**src/rtl/spi_slave_multichannel.sv**
```systemverilog
// SPI peripheral: one frame of CHANNELS x DATA_WIDTH words in, status snapshot out.
// SPI pins are synchronised into clk; frames commit only on an exact bit count.
module spi_slave_multichannel #(
    parameter int CHANNELS    = 2,
    parameter int DATA_WIDTH  = 16,
    parameter int CPOL        = 0,
    parameter int CPHA        = 0,
    parameter int SYNC_STAGES = 2,
    localparam int FRAME_BITS = CHANNELS * DATA_WIDTH
) (
    input  logic                  clk,
    input  logic                  rst_n,
    input  logic                  SPI_CLK,
    input  logic                  SPI_PICO,
    input  logic                  SPI_CS,
    output logic                  SPI_POCI,
    input  logic [FRAME_BITS-1:0] tx_data,
    output logic [FRAME_BITS-1:0] rx_data,
    output logic                  rx_valid,
    output logic                  frame_error,
    output logic                  busy
);

    localparam int CNT_W = $clog2(FRAME_BITS + 2);
    localparam logic [CNT_W-1:0] CNT_FULL = CNT_W'(FRAME_BITS);
    localparam logic [CNT_W-1:0] CNT_MAX  = CNT_W'(FRAME_BITS + 1);

    typedef enum logic [1:0] {
        WAIT_IDLE,
        IDLE,
        ACTIVE
    } state_t;

    state_t state, state_nxt;

    logic [SYNC_STAGES-1:0] clk_sync, pico_sync, cs_sync;
    logic                   clk_d, cs_d;
    logic                   clk_s, pico_s, cs_s;
    logic                   clk_rise, clk_fall, lead, trail;
    logic                   cs_rise, cs_fall;

    logic [FRAME_BITS-1:0]  tx_shift, rx_shift;
    logic [CNT_W-1:0]       bit_cnt;
    logic                   first;

    logic                   load, sample_en, shift_en, lead_en;
    logic                   commit, abort;

    always_ff @(posedge clk or negedge rst_n) begin
        if (!rst_n) begin
            clk_sync  <= '0;
            pico_sync <= '0;
            cs_sync   <= '0;
            clk_d     <= 1'b0;
            cs_d      <= 1'b0;
        end else begin
            clk_sync  <= {clk_sync[SYNC_STAGES-2:0], SPI_CLK};
            pico_sync <= {pico_sync[SYNC_STAGES-2:0], SPI_PICO};
            cs_sync   <= {cs_sync[SYNC_STAGES-2:0], SPI_CS};
            clk_d     <= clk_sync[SYNC_STAGES-1];
            cs_d      <= cs_sync[SYNC_STAGES-1];
        end
    end

    assign clk_s    = clk_sync[SYNC_STAGES-1];
    assign pico_s   = pico_sync[SYNC_STAGES-1];
    assign cs_s     = cs_sync[SYNC_STAGES-1];
    assign clk_rise = clk_s & ~clk_d;
    assign clk_fall = ~clk_s & clk_d;
    assign cs_rise  = cs_s & ~cs_d;
    assign cs_fall  = ~cs_s & cs_d;
    assign lead     = (CPOL != 0) ? clk_fall : clk_rise;
    assign trail    = (CPOL != 0) ? clk_rise : clk_fall;

    always_ff @(posedge clk or negedge rst_n) begin
        if (!rst_n) state <= WAIT_IDLE;
        else        state <= state_nxt;
    end

    always_comb begin
        state_nxt = state;
        unique case (state)
            WAIT_IDLE: if (cs_s)    state_nxt = IDLE;
            IDLE:      if (cs_fall) state_nxt = ACTIVE;
            ACTIVE:    if (cs_rise) state_nxt = IDLE;
            default:                state_nxt = WAIT_IDLE;
        endcase
    end

    // A CS rising edge masks any clock edge seen in the same cycle.
    always_comb begin
        load      = 1'b0;
        sample_en = 1'b0;
        shift_en  = 1'b0;
        lead_en   = 1'b0;
        commit    = 1'b0;
        abort     = 1'b0;
        busy      = 1'b0;
        unique case (state)
            IDLE: load = cs_fall;
            ACTIVE: begin
                busy = 1'b1;
                if (cs_rise) begin
                    if (bit_cnt == CNT_FULL) commit = 1'b1;
                    else                     abort  = 1'b1;
                end else begin
                    lead_en   = lead;
                    sample_en = (CPHA != 0) ? trail : lead;
                    shift_en  = (CPHA != 0) ? (lead & ~first) : trail;
                end
            end
            default: ;
        endcase
    end

    always_ff @(posedge clk or negedge rst_n) begin
        if (!rst_n) begin
            tx_shift    <= '0;
            rx_shift    <= '0;
            bit_cnt     <= '0;
            first       <= 1'b0;
            rx_data     <= '0;
            rx_valid    <= 1'b0;
            frame_error <= 1'b0;
        end else begin
            rx_valid    <= 1'b0;
            frame_error <= 1'b0;
            if (load) begin
                tx_shift <= tx_data;
                rx_shift <= '0;
                bit_cnt  <= '0;
                first    <= 1'b1;
            end
            if (sample_en) begin
                if (bit_cnt < CNT_FULL)
                    rx_shift <= {rx_shift[FRAME_BITS-2:0], pico_s};
                if (bit_cnt != CNT_MAX)
                    bit_cnt <= bit_cnt + 1'b1;
            end
            if (shift_en) tx_shift <= tx_shift << 1;
            if (lead_en)  first    <= 1'b0;
            if (commit) begin
                rx_data  <= rx_shift;
                rx_valid <= 1'b1;
            end
            if (abort) frame_error <= 1'b1;
        end
    end

    assign SPI_POCI = busy & tx_shift[FRAME_BITS-1];

endmodule
```
**config.mk**
```make
export PLATFORM = ihp-sg13g2
export DESIGN_NAME = spi_slave_multichannel
export DESIGN_NICKNAME = d
export VERILOG_FILES = /design/src/rtl/spi_slave_multichannel.sv
export SDC_FILE = /design/constraint.sdc
export NUM_CORES = 1
export LEC_CHECK = 0
export BUFFER_PORTS_ARGS = -buffer_cell sg13g2_buf_2
export CAP_MARGIN = 20
export CORE_MARGIN = 20
export CORE_UTILIZATION = 50
export CTS_CLUSTER_DIAMETER = 120
export DETAILED_ROUTE_END_ITERATION = 12
export PLACE_DENSITY = 0.83
export SYNTH_ARGS = -nofsm -noshare
export SYNTH_HDL_FRONTEND = slang
export SYNTH_SLANG_ARGS = --single-unit
```
**constraint.sdc**
```tcl
create_clock -name clk -period 1.1 [get_ports clk]
set_input_delay 0.275 -clock clk [delete_from_list [all_inputs] [get_ports clk]]
set_output_delay 0.275 -clock clk [all_outputs]
set_load 0.02 [all_outputs]
```
Word level (Yosys, flattened, before mapping)
Cells that the tools add are included.
Operators by class
  $add $sub $neg: 1
  magnitude comparators: 1
  equality and inequality tests: 7
  muxes and demuxes: 26
  bitwise logic cells: 9
  reductions and logical operators: 3
Operator list (count)
  $mux W32: 5
  $mux W6: 3
  $mux W1: 14
  $add A6 B1 Y6 const B: 1
  $eq A6 B6 Y1 const B: 1
  $lt A6 B6 Y1 const B: 1
  $mux W2: 3
  $ne A2 B2 Y1 const B: 3
  $ne A6 B6 Y1 const B: 1
  $pmux W2 S3: 1
  $and A1 B1 Y1: 5
  $not A1 Y1: 4
  $reduce_and A3 Y1: 1
  $eq A2 B1 Y1 const B: 1
  $eq A2 B2 Y1 const B: 1
  $logic_not A2 Y1: 1
  $reduce_bool A2 Y1: 1
Word-level totals
  register bits after elaboration: 114
  input port bits: 37
  output and inout port bits: 36
  logic and storage cells: 59

Depth between registers and ports, before layout
Gate-level depths: netlist (run 1).
  depth after elaboration: 6
  depth in mapped cells: 6

Worst setup path after synthesis (run 1)
No wires, ideal clock.
  path kind: register to register
  start point: register state[0]
  end point: register rx_data[0]
  setup slack: -0.100 ns
  cell stages (with the launch flop): 7
  data arrival time: 1.078 ns
  path buffers: 1
  cells stage by stage: dfrbpq_1 nand2b_2 inv_1 nand2_2 nor3_2 buf_8 mux2_1
Between the ends
  longest elaborated chain between the ends: 2
Ends and longest elaborated chain
  start, declared: RTL line 34  | state_t state, state_nxt;
  start signal, assigned: RTL line 77  | else state <= state_nxt;
  $eq A2 B2 Y1: RTL line 99  | unique case (state)
  $mux W1: RTL line 99
  end signal, assigned: RTL line 143  | rx_data <= rx_shift;
  end, declared: RTL line 18  | output logic [FRAME_BITS-1:0] rx_data,
No other way between the ends.
A chain may end at the register's enable or synchronous reset.

Worst setup path in the final report (run 1)
  start point: register state[0]
  end point: output SPI_POCI
Between the ends
  longest elaborated chain between the ends: 3
Ends and longest elaborated chain
  $eq A2 B2 Y1: RTL line 99
  $mux W1: RTL line 99
  $and A1 B1 Y1: RTL line 150  | assign SPI_POCI = busy & tx_shift[FRAME_BITS-1];
  end, declared: RTL line 16  | output logic SPI_POCI,
No other way between the ends.

==> results of run 1 <==
[worst min path at each step]
stage	startpoint	endpoint	slack, ps	depth (start not counted)
6_report	tx_data[21]	tx_shift[21]$_DFFE_PN0P_	60	3
3_5_place_dp	pico_sync[0]$_DFF_PN0_	pico_sync[1]$_DFF_PN0_	190	0
3_3_place_gp	cs_sync[0]$_DFF_PN0_	cs_sync[1]$_DFF_PN0_	190	0
4_1_cts	tx_data[0]	tx_shift[0]$_DFFE_PN0P_	10	3
2_1_floorplan	clk_sync[0]$_DFF_PN0_	clk_sync[1]$_DFF_PN0_	180	0
5_1_grt	tx_data[9]	tx_shift[9]$_DFFE_PN0P_	30	3
[state kept, by name (all words and copies together), names as in the netlist]
signal and flops:
bit_cnt 6, clk_d 1, clk_sync 2, cs_d 1, cs_sync 2, frame_error 1
pico_sync 2, rx_data 32, rx_shift 32, rx_valid 1, state 2, tx_shift 32
[repair_timing]
action	in CTS	in global routing
gates resized for setup	9	10
endpoints found under the hold margin	3	1
cloned	0	0
hold buffers	3	1
setup endpoints to repair	42	97
pin swaps	1	2
setup buffers	3	7
[worst min-delay path: cells and delay by family]
| family | cells | cell delay, ps |
|---|---|---|
| AOI/OAI and AO/OA | 2 | 90 |
| buffers and inverters | 1 | 50 |
[per-layer routing]
layer / global-route usage, % / up-vias / routed length (um)
Metal1: - / 1889 / -
Metal2: 19.1 / 1637 / 8390
Metal3: 11.8 / 69 / 6910
Metal4: 0 / 0 / 346
Metal5: 0 / - / 0
[where the power goes]
| part | total [uW] | switching, uW | internal [uW] |
|---|---|---|---|
| sequential | 6210 | 135 | 6080 |
| clock | 3470 | 1280 | 2190 |
| combinational | 514 | 280 | 234 |
| total | 10200 | 1690 | 8500 |
[through the flow]
stage          total power [uW]  cells  setup slack (ps)
3_5_place_dp               6740    535             -40.8
3_3_place_gp               6700    535              8.72
2_1_floorplan              6480    411             -44.6
5_1_grt                   10500    612              -234
4_1_cts                   10200    604              -178
6_report                  10200    612              -162
[cell usage in the layout (no fill, tap or decap)]
master           n
dlygate4sd3_1    4
nor2b_2          1
o21ai_1         70
inv_1           48
dfrbpq_1       112
buf_2           97
nand4_1          1
nand2_1         71
nand2b_2         1
buf_4           39
xnor2_1          1
a22oi_1         31
buf_8           28
a21o_1           1
or2_2            1
nand2b_1         2
mux2_1          33
or3_1            2
a21oi_1          4
nor2_2           1
inv_4            1
or4_1            2
buf_1           44
nor3_2           1
nor4_2           3
dfrbpq_2         2
and2_1           2
nor3_1           1
nor2_1           5
nand2_2          2
nand3_1          1
[cell families after synthesis]
family,share of synthesized area [%]
DFF,66.1
AOI/OAI and AO/OA,12.1
and+or+nand+nor,9.51
buffers and inverters,5.05
muxes,7.09
xor gates and xnor gates,0.172
[synth_stat cells, types with 2 or more instances]
cell type,instances,area share (%)
o21ai_1,70,7.5
nor4_2,2,0.52
a22oi_1,31,4.0
a21oi_1,4,0.43
buf_2,3,0.32
dfrbpq_1,114,66
nor2_1,6,0.52
inv_1,35,2.3
or4_1,2,0.34
buf_1,19,1.6
or3_1,2,0.30
and2_1,2,0.21
nand2b_1,2,0.21
nand2_1,72,6.2
mux2_1,33,7.1
buf_8,3,0.84
[area by class of cell]
type / count / area [um^2]
sequential: 114 / 5590
fill: 720 / 5360
multi-input combinational: 237 / 2460
timing repair buffer: 163 / 1630
clock buffer: 49 / 856
inverter: 35 / 196
clock inverter: 14 / 76.2
==> summary.md, run 1 <==
| Metric | Value |
|---|---|
| Failing checks | max-fanout violations, negative setup slack |
| Worst R2R Start | state[0]$_DFFE_PN0P_ |
| R2r endpoint | tx_shift[6]$_DFFE_PN0P_ |
| N_diodes | 0 |
| Tap cells | 0 |
| Design Area, Final | ~11000 um^2 |
| Vias in the first global route | approximately 3.8k |
| Initial Utilization | 52.3% |
| Syn Inst Count | about 410 |
| Register area share after synthesis | between 60% and 70% |
| Via density | around 6 |
| WHS | ~57 ps |
| Total grt overflow | 0 |
| Area Overhead vs Synth | 27.9% |
| TritonCTS clock tree | done |
| Final net count | 637 |
| Startpoint Class | flop |
| WP depth | 4 |
| Clock latency on the worst-skew pair | between 400 and 500 ps |
| Port Buffers | just over 70 |
| Antenna violations before repair | 0 |
| Type of the most critical hold path | in -> reg |
| Static leakage | between 0.4 and 0.5 uW |
| CP max stage cell | dfrbpq_1 |
| Starting DRT DRC Count | 169 |
| Share of layout cells above drive strength 1 | ~29% |
| Pins over their slew limit | 0 |
| Post-DP HPWL | between 10 and 15 mm |
| Die Wd | roughly 170 um |
| CP required | 820 ps |
| Core ar. | between 15000 and 20000 um^2 |
| Worst setup path end | SPI_POCI |
| Clock sinks | ~110 |
| Ports | 73 |
| Detailed Route WL | 15.7 mm |
| VDD IR-drop max | roughly 0.018 V |
| Clock buffer depth | 3 |
| FF+latch count, synth | roughly 110 |
| Largest net degree at the start of global routing | 17 |
| Clock Pin Slew Worst Setup and Hold Paths | 40 ps |
| Die height | about 170 um |
| Clock Root Buffer | buf_4 |
| Most used DFF post-synth | dfrbpq_1 |
| Cell Chain, Critical Path | nand2b_2 -> buf_2 -> nor2_2 -> buf_2 |
| Max-fanout violation count | 1 |
| Crit path kind | reg -> out |
| Family with the most delay on the worst path | buffers and inverters |
| CTS H-tree lvls | 5 |
| Max stage delay on crit path | about 180 ps |
| Final worst path period need | roughly 1300 ps |
| First-pass GRT wire length | roughly 25 mm |
| R2r setup slk | -120 ps |
| Fin Setup TNS | -4370 ps |
| Via Count | 3595 |
| Final setup violation count | 81 |
| Core Util, Final | approximately two thirds |
| DRT Pass-1 Iters | 4 |
| Distinct cells, synth | 27 |
| Setup Skew | about 9.1 ps |
| DR WL/cell | ~26 um |
| Syn. warnings | 1 |
| Crit-path most repeated cell | buf_2 |
| Slew @ Worst Pin | 254 ps |
| Critical path fanouts, max | 4 |
| Status | finished, violations left |
| Drc violations | 0 |
| Syn_area_per_cell | roughly 21 um^2 |
| Max_cap viols | 0 |
| Max-slew headroom | 89.9% |
| Critical Path Source | state[0]$_DFFE_PN0P_ |
| Row Count | 33 |
| Power Density | about 940 nW/um^2 |
| Die area | ~29000 um^2 |
| R2R depth | 8 |
| Placed instance area | 9680 um^2 |
| RSZ-0062 raised after global routing | true |
| CP arrival | slightly below 1000 ps |
| Post-route setup slack | -162 ps |
| Bufs and invs on worst path | 2 |
| Post-Syn Nets | roughly 450 |
| Gr usage total | around 7.5% |
| Hold Fails Final Rpt | 0 |
| Final period util | 115% |
| F_max | between 700 and 800 MHz |
| CTS Buf Count | 49 |
| Antenna-violating nets left | 0 |
| Final RePlAce weighted congestion | roughly 0.54 |
| Critical Path Sink Type | output port |
| Post-Syn Area | around 8400 um^2 |
(Power assumes the default switching activity.)
==> run 2, diff against run 1 <==
Settings changed: BUFFER_PORTS_ARGS -buffer_cell sg13g2_buf_2 to not set, CORE_UTILIZATION 50 to 55, DONT_BUFFER_PORTS set to 1, PLACE_DENSITY 0.83 to 0.84.
==> summary.md, run 2 (same netlist as run 1, synthesis figures left out) <==
| Metric | Value |
|---|---|
| Status | finished, violations left |
| Failing checks | negative hold slack, max-fanout violations, negative setup slack |
| Row Count | 32 |
| Antenna violations before repair | 0 |
| DR WL/cell | between 20 and 30 um |
| RSZ-0062 raised after global routing | true |
| Initial Utilization | a little under three fifths |
| Final worst path period need | 1220 ps |
| R2R depth | 9 |
| Final RePlAce weighted congestion | 0.534 |
| Startpoint Class | flop |
| Via Count | approximately 3.5k |
| Crit-path most repeated cell | buf_4 |
| Pins over their slew limit | 0 |
| Die height | 164 um |
| Port Buffers | 0 |
| Area Overhead vs Synth | 27.4% |
| Gr usage total | approximately 8% |
| VDD IR-drop max | between 0.015 and 0.02 V |
| Critical path fanouts, max | 4 |
| Switch Pwr | roughly 1700 uW |
| Place WS | -39.8 ps |
| Max-fanout violation count | 2 |
| Worst R2R Start | state[0]$_DFFE_PN0P_ |
| Commonest non-fill, non-tap cell in the layout | dfrbpq_1 |
| Drc violations | 0 |
| Total grt overflow | 0 |
| Cell Chain, Critical Path | nand2b_2 -> buf_4 -> inv_4 -> buf_4 |
| Clock buffer depth | 3 |
| Via density | 6.37 |
| DRT Pass-1 Iters | 4 |
| Post-DP HPWL | approximately 9.5 mm |
| Pint | approximately 8500 uW |
| Final period util | 111% |
| Power Density | 949 nW/um^2 |
| Static leakage | around 0.36 uW |
| Detailed Route WL | 16.3 mm |
| Type of the most critical hold path | in -> async |
| Clock latency on the worst-skew pair | 430 ps |
| Family with the most delay on the worst path | buffers and inverters |
| Final net count | 580 |
| Largest net degree at the start of global routing | 98 |
| First-pass GRT wire length | approximately 24 mm |
| Vias in the first global route | 3507 |
| Largest regs | rx_data (32), rx_shift (32), tx_shift (32) |
| R2r setup slk | -100 ps |
| CP required | slightly above 800 ps |
| WHS | -26.9 ps |
| Die area | 26900 um^2 |
| Starting DRT DRC Count | ~170 |
| Max-slew headroom | between 80% and 90% |
| Clock sinks | ~110 |
| Ports | 73 |
| CP max stage cell | dfrbpq_1 |
| Hold Fails Final Rpt | 81 |
| Max_cap viols | 0 |
| Placed instance area | approximately 9000 um^2 |
| Core ar. | roughly 15000 um^2 |
| CTS Buf Count | slightly below 50 |
| Tap cells | 0 |
| Most frequent cells in the layout | dfrbpq_1 (113), o21ai_1 (70), nand2_1 (69) |
| Clock share of power | between 30% and 40% |
| Comb pwr share | under 10% |
| Antenna-violating nets left | 0 |
| Design Area, Final | between 10000 and 15000 um^2 |
| N_diodes | 0 |
| Switching Fraction | roughly 17% |
| Bufs and invs on worst path | 3 |
| TritonCTS clock tree | done |
| Reg power frac | between 60% and 70% |
| Clock Root Buffer | buf_4 |
| Setup Skew | between 7 and 8 ps |
| CP arrival | between 900 and 1000 ps |
| Critical Path Sink Type | output port |
| Final setup violation count | 60 |
| Crit path kind | reg -> out |
| Total power | between 10000 and 15000 uW |
| CTS H-tree lvls | 5 |
| Max stage delay on crit path | ~180 ps |
| Share of layout cells above drive strength 1 | a little under a fifth |
| Die Wd | around 160 um |
| Clock Pin Slew Worst Setup and Hold Paths | 40 ps |
| Fin Setup TNS | -3260 ps |
| R2r endpoint | rx_shift[23]$_DFF_PN0_ |
| Post-route setup slack | -124 ps |
| F_max | about 820 MHz |
| Core Util, Final | 72.2% |
| Slew @ Worst Pin | 321 ps |
[run 2: cell count changes in the layout (fill, tap and decap cells not counted), moves of 6 or more]
cell / delta
buf_1: -17
buf_2: -85
buf_8: +6
dlygate4sd3_1: +35
[run 2: how the worst max path moves through the flow]
| stage | startpoint | to | slack (ps) | cells after the start |
|---|---|---|---|---|
| 2_1_floorplan | state[0]$_DFFE_PN0P_ | rx_data[0]$_DFFE_PN0P_ | -40 | 6 |
| 3_3_place_gp | state[0]$_DFFE_PN0P_ | rx_shift[9]$_DFF_PN0_ | 20 | 7 |
| 3_5_place_dp | state[0]$_DFFE_PN0P_ | rx_shift[10]$_DFF_PN0_ | -40 | 7 |
| 4_1_cts | state[0]$_DFFE_PN0P_ | SPI_POCI | -160 | 3 |
| 5_1_grt | state[0]$_DFFE_PN0P_ | SPI_POCI | -190 | 3 |
| 6_report | state[0]$_DFFE_PN0P_ | busy | -120 | 4 |
[run 2: per-layer routing]
layer / GRT usage [%] / routed length (um) / vias to the layer above
Metal1: - / - / 1774
Metal2: 21.4 / 9010 / 1660
Metal3: 11.9 / 6590 / 99
Metal4: 0.257 / 648 / 0
Metal5: 0 / 0 / -
[run 2: metrics by stage]
| stage | hold WS (ps) | instances |
|---|---|---|
| floorplan | 184 | 411 |
| global placement | 184 | 438 |
| detailed placement | 186 | 438 |
| CTS | 0.510 | 540 |
| global route | 1.78 | 555 |
| finish | -26.9 | 555 |
[run 2: layout make-up]
class,instances,area (um^2)
Timing Repair Buffer,106,1570
Inverter,35,196
Sequential cell,114,5590
Multi-Input combinational cell,237,2480
Fill cell,555,4150
Clock buffer,49,856
Clock inverter,14,76.2
[run 2: what timing repair did]
action                                 4_1_cts  5_1_grt
setup endpoints to repair                   46      100
endpoints found under the hold margin       51        3
setup buffers                                4        9
pin swaps                                    3       11
gates resized for setup                     10       29
hold buffers                                35        4
[run 2: worst reg2reg max path: cells and delay by family, from the launching register on]
family / cells / stage delay (ps)
compound gates: 1 / 50
buf+inv: 5 / 520
simple gates: 3 / 320
flops: 1 / 180
[run 2: power by group through the flow]
| stage | clock network, uW | registers [uW] | logic (uW) |
|---|---|---|---|
| 6_report | 3480 | 6220 | 517 |
| 2_1_floorplan | 0 | 6220 | 264 |
| 3_5_place_dp | 0 | 6250 | 359 |
| 5_1_grt | 3740 | 6240 | 566 |
| 3_3_place_gp | 0 | 6240 | 330 |
| 4_1_cts | 3510 | 6210 | 449 |
==> run 3, diff against run 2 <==
Settings changed: CORE_UTILIZATION 55 to 59, PLACE_DENSITY 0.84 to 0.85.
Clock period 1.1 ns to 1.5 ns, I/O delays scaled along.
==> summary.md, run 3 (same netlist as run 1, synthesis figures left out) <==
| Metric | Value |
|---|---|
| Core Util, Final | between 70% and 80% |
| Via density | between 6 and 7 |
| Clock sinks | about 110 |
| Metal2 Routed Length | about 7.1 mm |
| Hold Fails Final Rpt | 0 |
| WP depth | 2 |
| Reg power frac | between 60% and 70% |
| Setup Skew | 8.62 ps |
| Comb pwr share | roughly 3.4% |
| Tap cells | 0 |
| Area Overhead vs Synth | 12.8% |
| Slew @ Worst Pin | about 250 ps |
| Static leakage | about 0.32 uW |
| Bufs and invs on worst path | 0 |
| CP arrival | a little over 1000 ps |
| Clock share of power | 34.5% |
| TritonCTS clock tree | done |
| Startpoint Class | flop |
| Die height | 160 um |
| Critical Path Sink Type | output port |
| Final RePlAce weighted congestion | approximately 0.55 |
| Power Density | 770 nW/um^2 |
| Metal4 WL | 339 um |
| CP max stage cell | nor2_1 |
| Total power | between 7000 and 8000 uW |
| Final worst path period need | about 1400 ps |
| Total grt overflow | 0 |
| First-pass GRT wire length | between 20 and 25 mm |
| N_diodes | 0 |
| Largest regs | rx_data (32), rx_shift (32), tx_shift (32) |
| CP required | ~1100 ps |
| Crit path kind | reg -> out |
| DR WL/cell | between 20 and 30 um |
| Row Count | 30 |
| Antenna violations before repair | 0 |
| Initial Utilization | 62.6% |
| Die Wd | approximately 160 um |
| Max-slew headroom | 90.2% |
| Vias in the first global route | 3144 |
| Cell Chain, Critical Path | nand2b_2 -> nor2_1 |
| VDD IR-drop max | ~0.014 V |
| Die area | 25500 um^2 |
| Largest net degree at the start of global routing | ~120 |
| Status | finished, violations left |
| Antenna-violating nets left | 0 |
| Max stage delay on crit path | around 240 ps |
| Clock Pin Slew Worst Setup and Hold Paths | roughly 40 ps |
| Gr usage total | 7.37% |
| Cts repair resizes | 0 |
| RSZ-0062 raised after global routing | false |
| Switching Fraction | 15.8% |
| Via Count | between 3k and 4k |
| F_max | ~720 MHz |
| Detailed Route WL | 13.4 mm |
| R2R depth | 7 |
| Family with the most delay on the worst path | simple AND/OR/NAND/NOR gates |
| Drc violations | 0 |
| Switch Pwr | between 1000 and 1500 uW |
| Final net count | about 520 |
| Pins over their slew limit | 0 |
| Ports | 73 |
| Post-route setup slack | 108 ps |
| Share of layout cells above drive strength 1 | 12.4% |
| Port Buffers | 0 |
| Setup Fix Bufs, Post-CTS | 0 |
| Final setup violation count | 0 |
| Final period util | about 93% |
| Most frequent cells in the layout | dfrbpq_1 (114), nand2_1 (72), o21ai_1 (70) |
| Type of the most critical hold path | in -> async |
| Place WS | 182 ps |
| Core ar. | 13500 um^2 |
| Commonest non-fill, non-tap cell in the layout | dfrbpq_1 |
| Post-DP HPWL | between 9 and 10 mm |
| Max-fanout violation count | 1 |
| Clock buffer depth | 3 |
| Fin Setup TNS | 0 ps |
| DRT Pass-1 Iters | 7 |
| Starting DRT DRC Count | around 170 |
| CTS Buf Count | 49 |
| Critical path fanouts, max | 7 |
| Clock latency on the worst-skew pair | 430 ps |
| Clock Root Buffer | buf_4 |
| Pint | 6170 uW |
| Max_cap viols | 0 |
| CTS H-tree lvls | 5 |
| Failing checks | max-fanout violations |
| Metal3 WL | 5.96 mm |
| WHS | 64.3 ps |
run 3: metal layers:
layer	track usage (%)	up-vias	share of wire, %
Metal4	0.0532	0	2.5
Metal5	0	-	0
Metal1	-	1635	-
Metal2	19.1	1358	53
Metal3	11.2	79	44
run 3: power groups by stage:
stage | Sequential (uW) | Clock (uW) | Combinational, uW
global placement | 4580 | 0 | 222
CTS | 4550 | 2560 | 249
global route | 4570 | 2730 | 285
finish | 4550 | 2530 | 253
floorplan | 4560 | 0 | 193
detailed placement | 4580 | 0 | 249
run 3: worst reg2reg max path: cells and delay by family, from the launching register on:
| kind | cells | stage delay, ps |
|---|---|---|
| DFF | 1 | 200 |
| buffers and inverters | 3 | 480 |
| and+or+nand+nor | 3 | 480 |
| AOI/OAI and AO/OA | 1 | 80 |
run 3: final cells by class:
cell class / count / area (um^2)
fillers: 539 / 3970
clock buffers: 49 / 856
clock inverters: 14 / 76.2
flip-flops and latches: 114 / 5580
inverters: 35 / 191
multi-input cells: 237 / 2440
repair buffers: 42 / 383
run 3: final timing paths:
kind	startpoint	end	slack, ps
worst max register to register	state[0]$_DFFE_PN0P_	rx_shift[20]$_DFF_PN0_	140
min in group clk	tx_data[0]	tx_shift[0]$_DFFE_PN0P_	70
worst max-delay path	state[0]$_DFFE_PN0P_	SPI_POCI	110
worst min-delay path	rst_n	tx_shift[10]$_DFFE_PN0P_	60
worst min register to register	clk_sync[0]$_DFF_PN0_	clk_sync[1]$_DFF_PN0_	190
max in group asynchronous	rst_n	rx_data[15]$_DFFE_PN0P_	1320
run 3: repair_timing:
item,CTS,global route
hold buffers,3,0
endpoints found under the hold margin,3,0
endpoints found under the setup margin,0,0
run 3: through the flow:
stage | area (um^2) | cells
6_report | 9530 | 491
3_5_place_dp | 8550 | 425
2_1_floorplan | 8450 | 411
3_3_place_gp | 8550 | 425
4_1_cts | 9530 | 491
5_1_grt | 9530 | 491
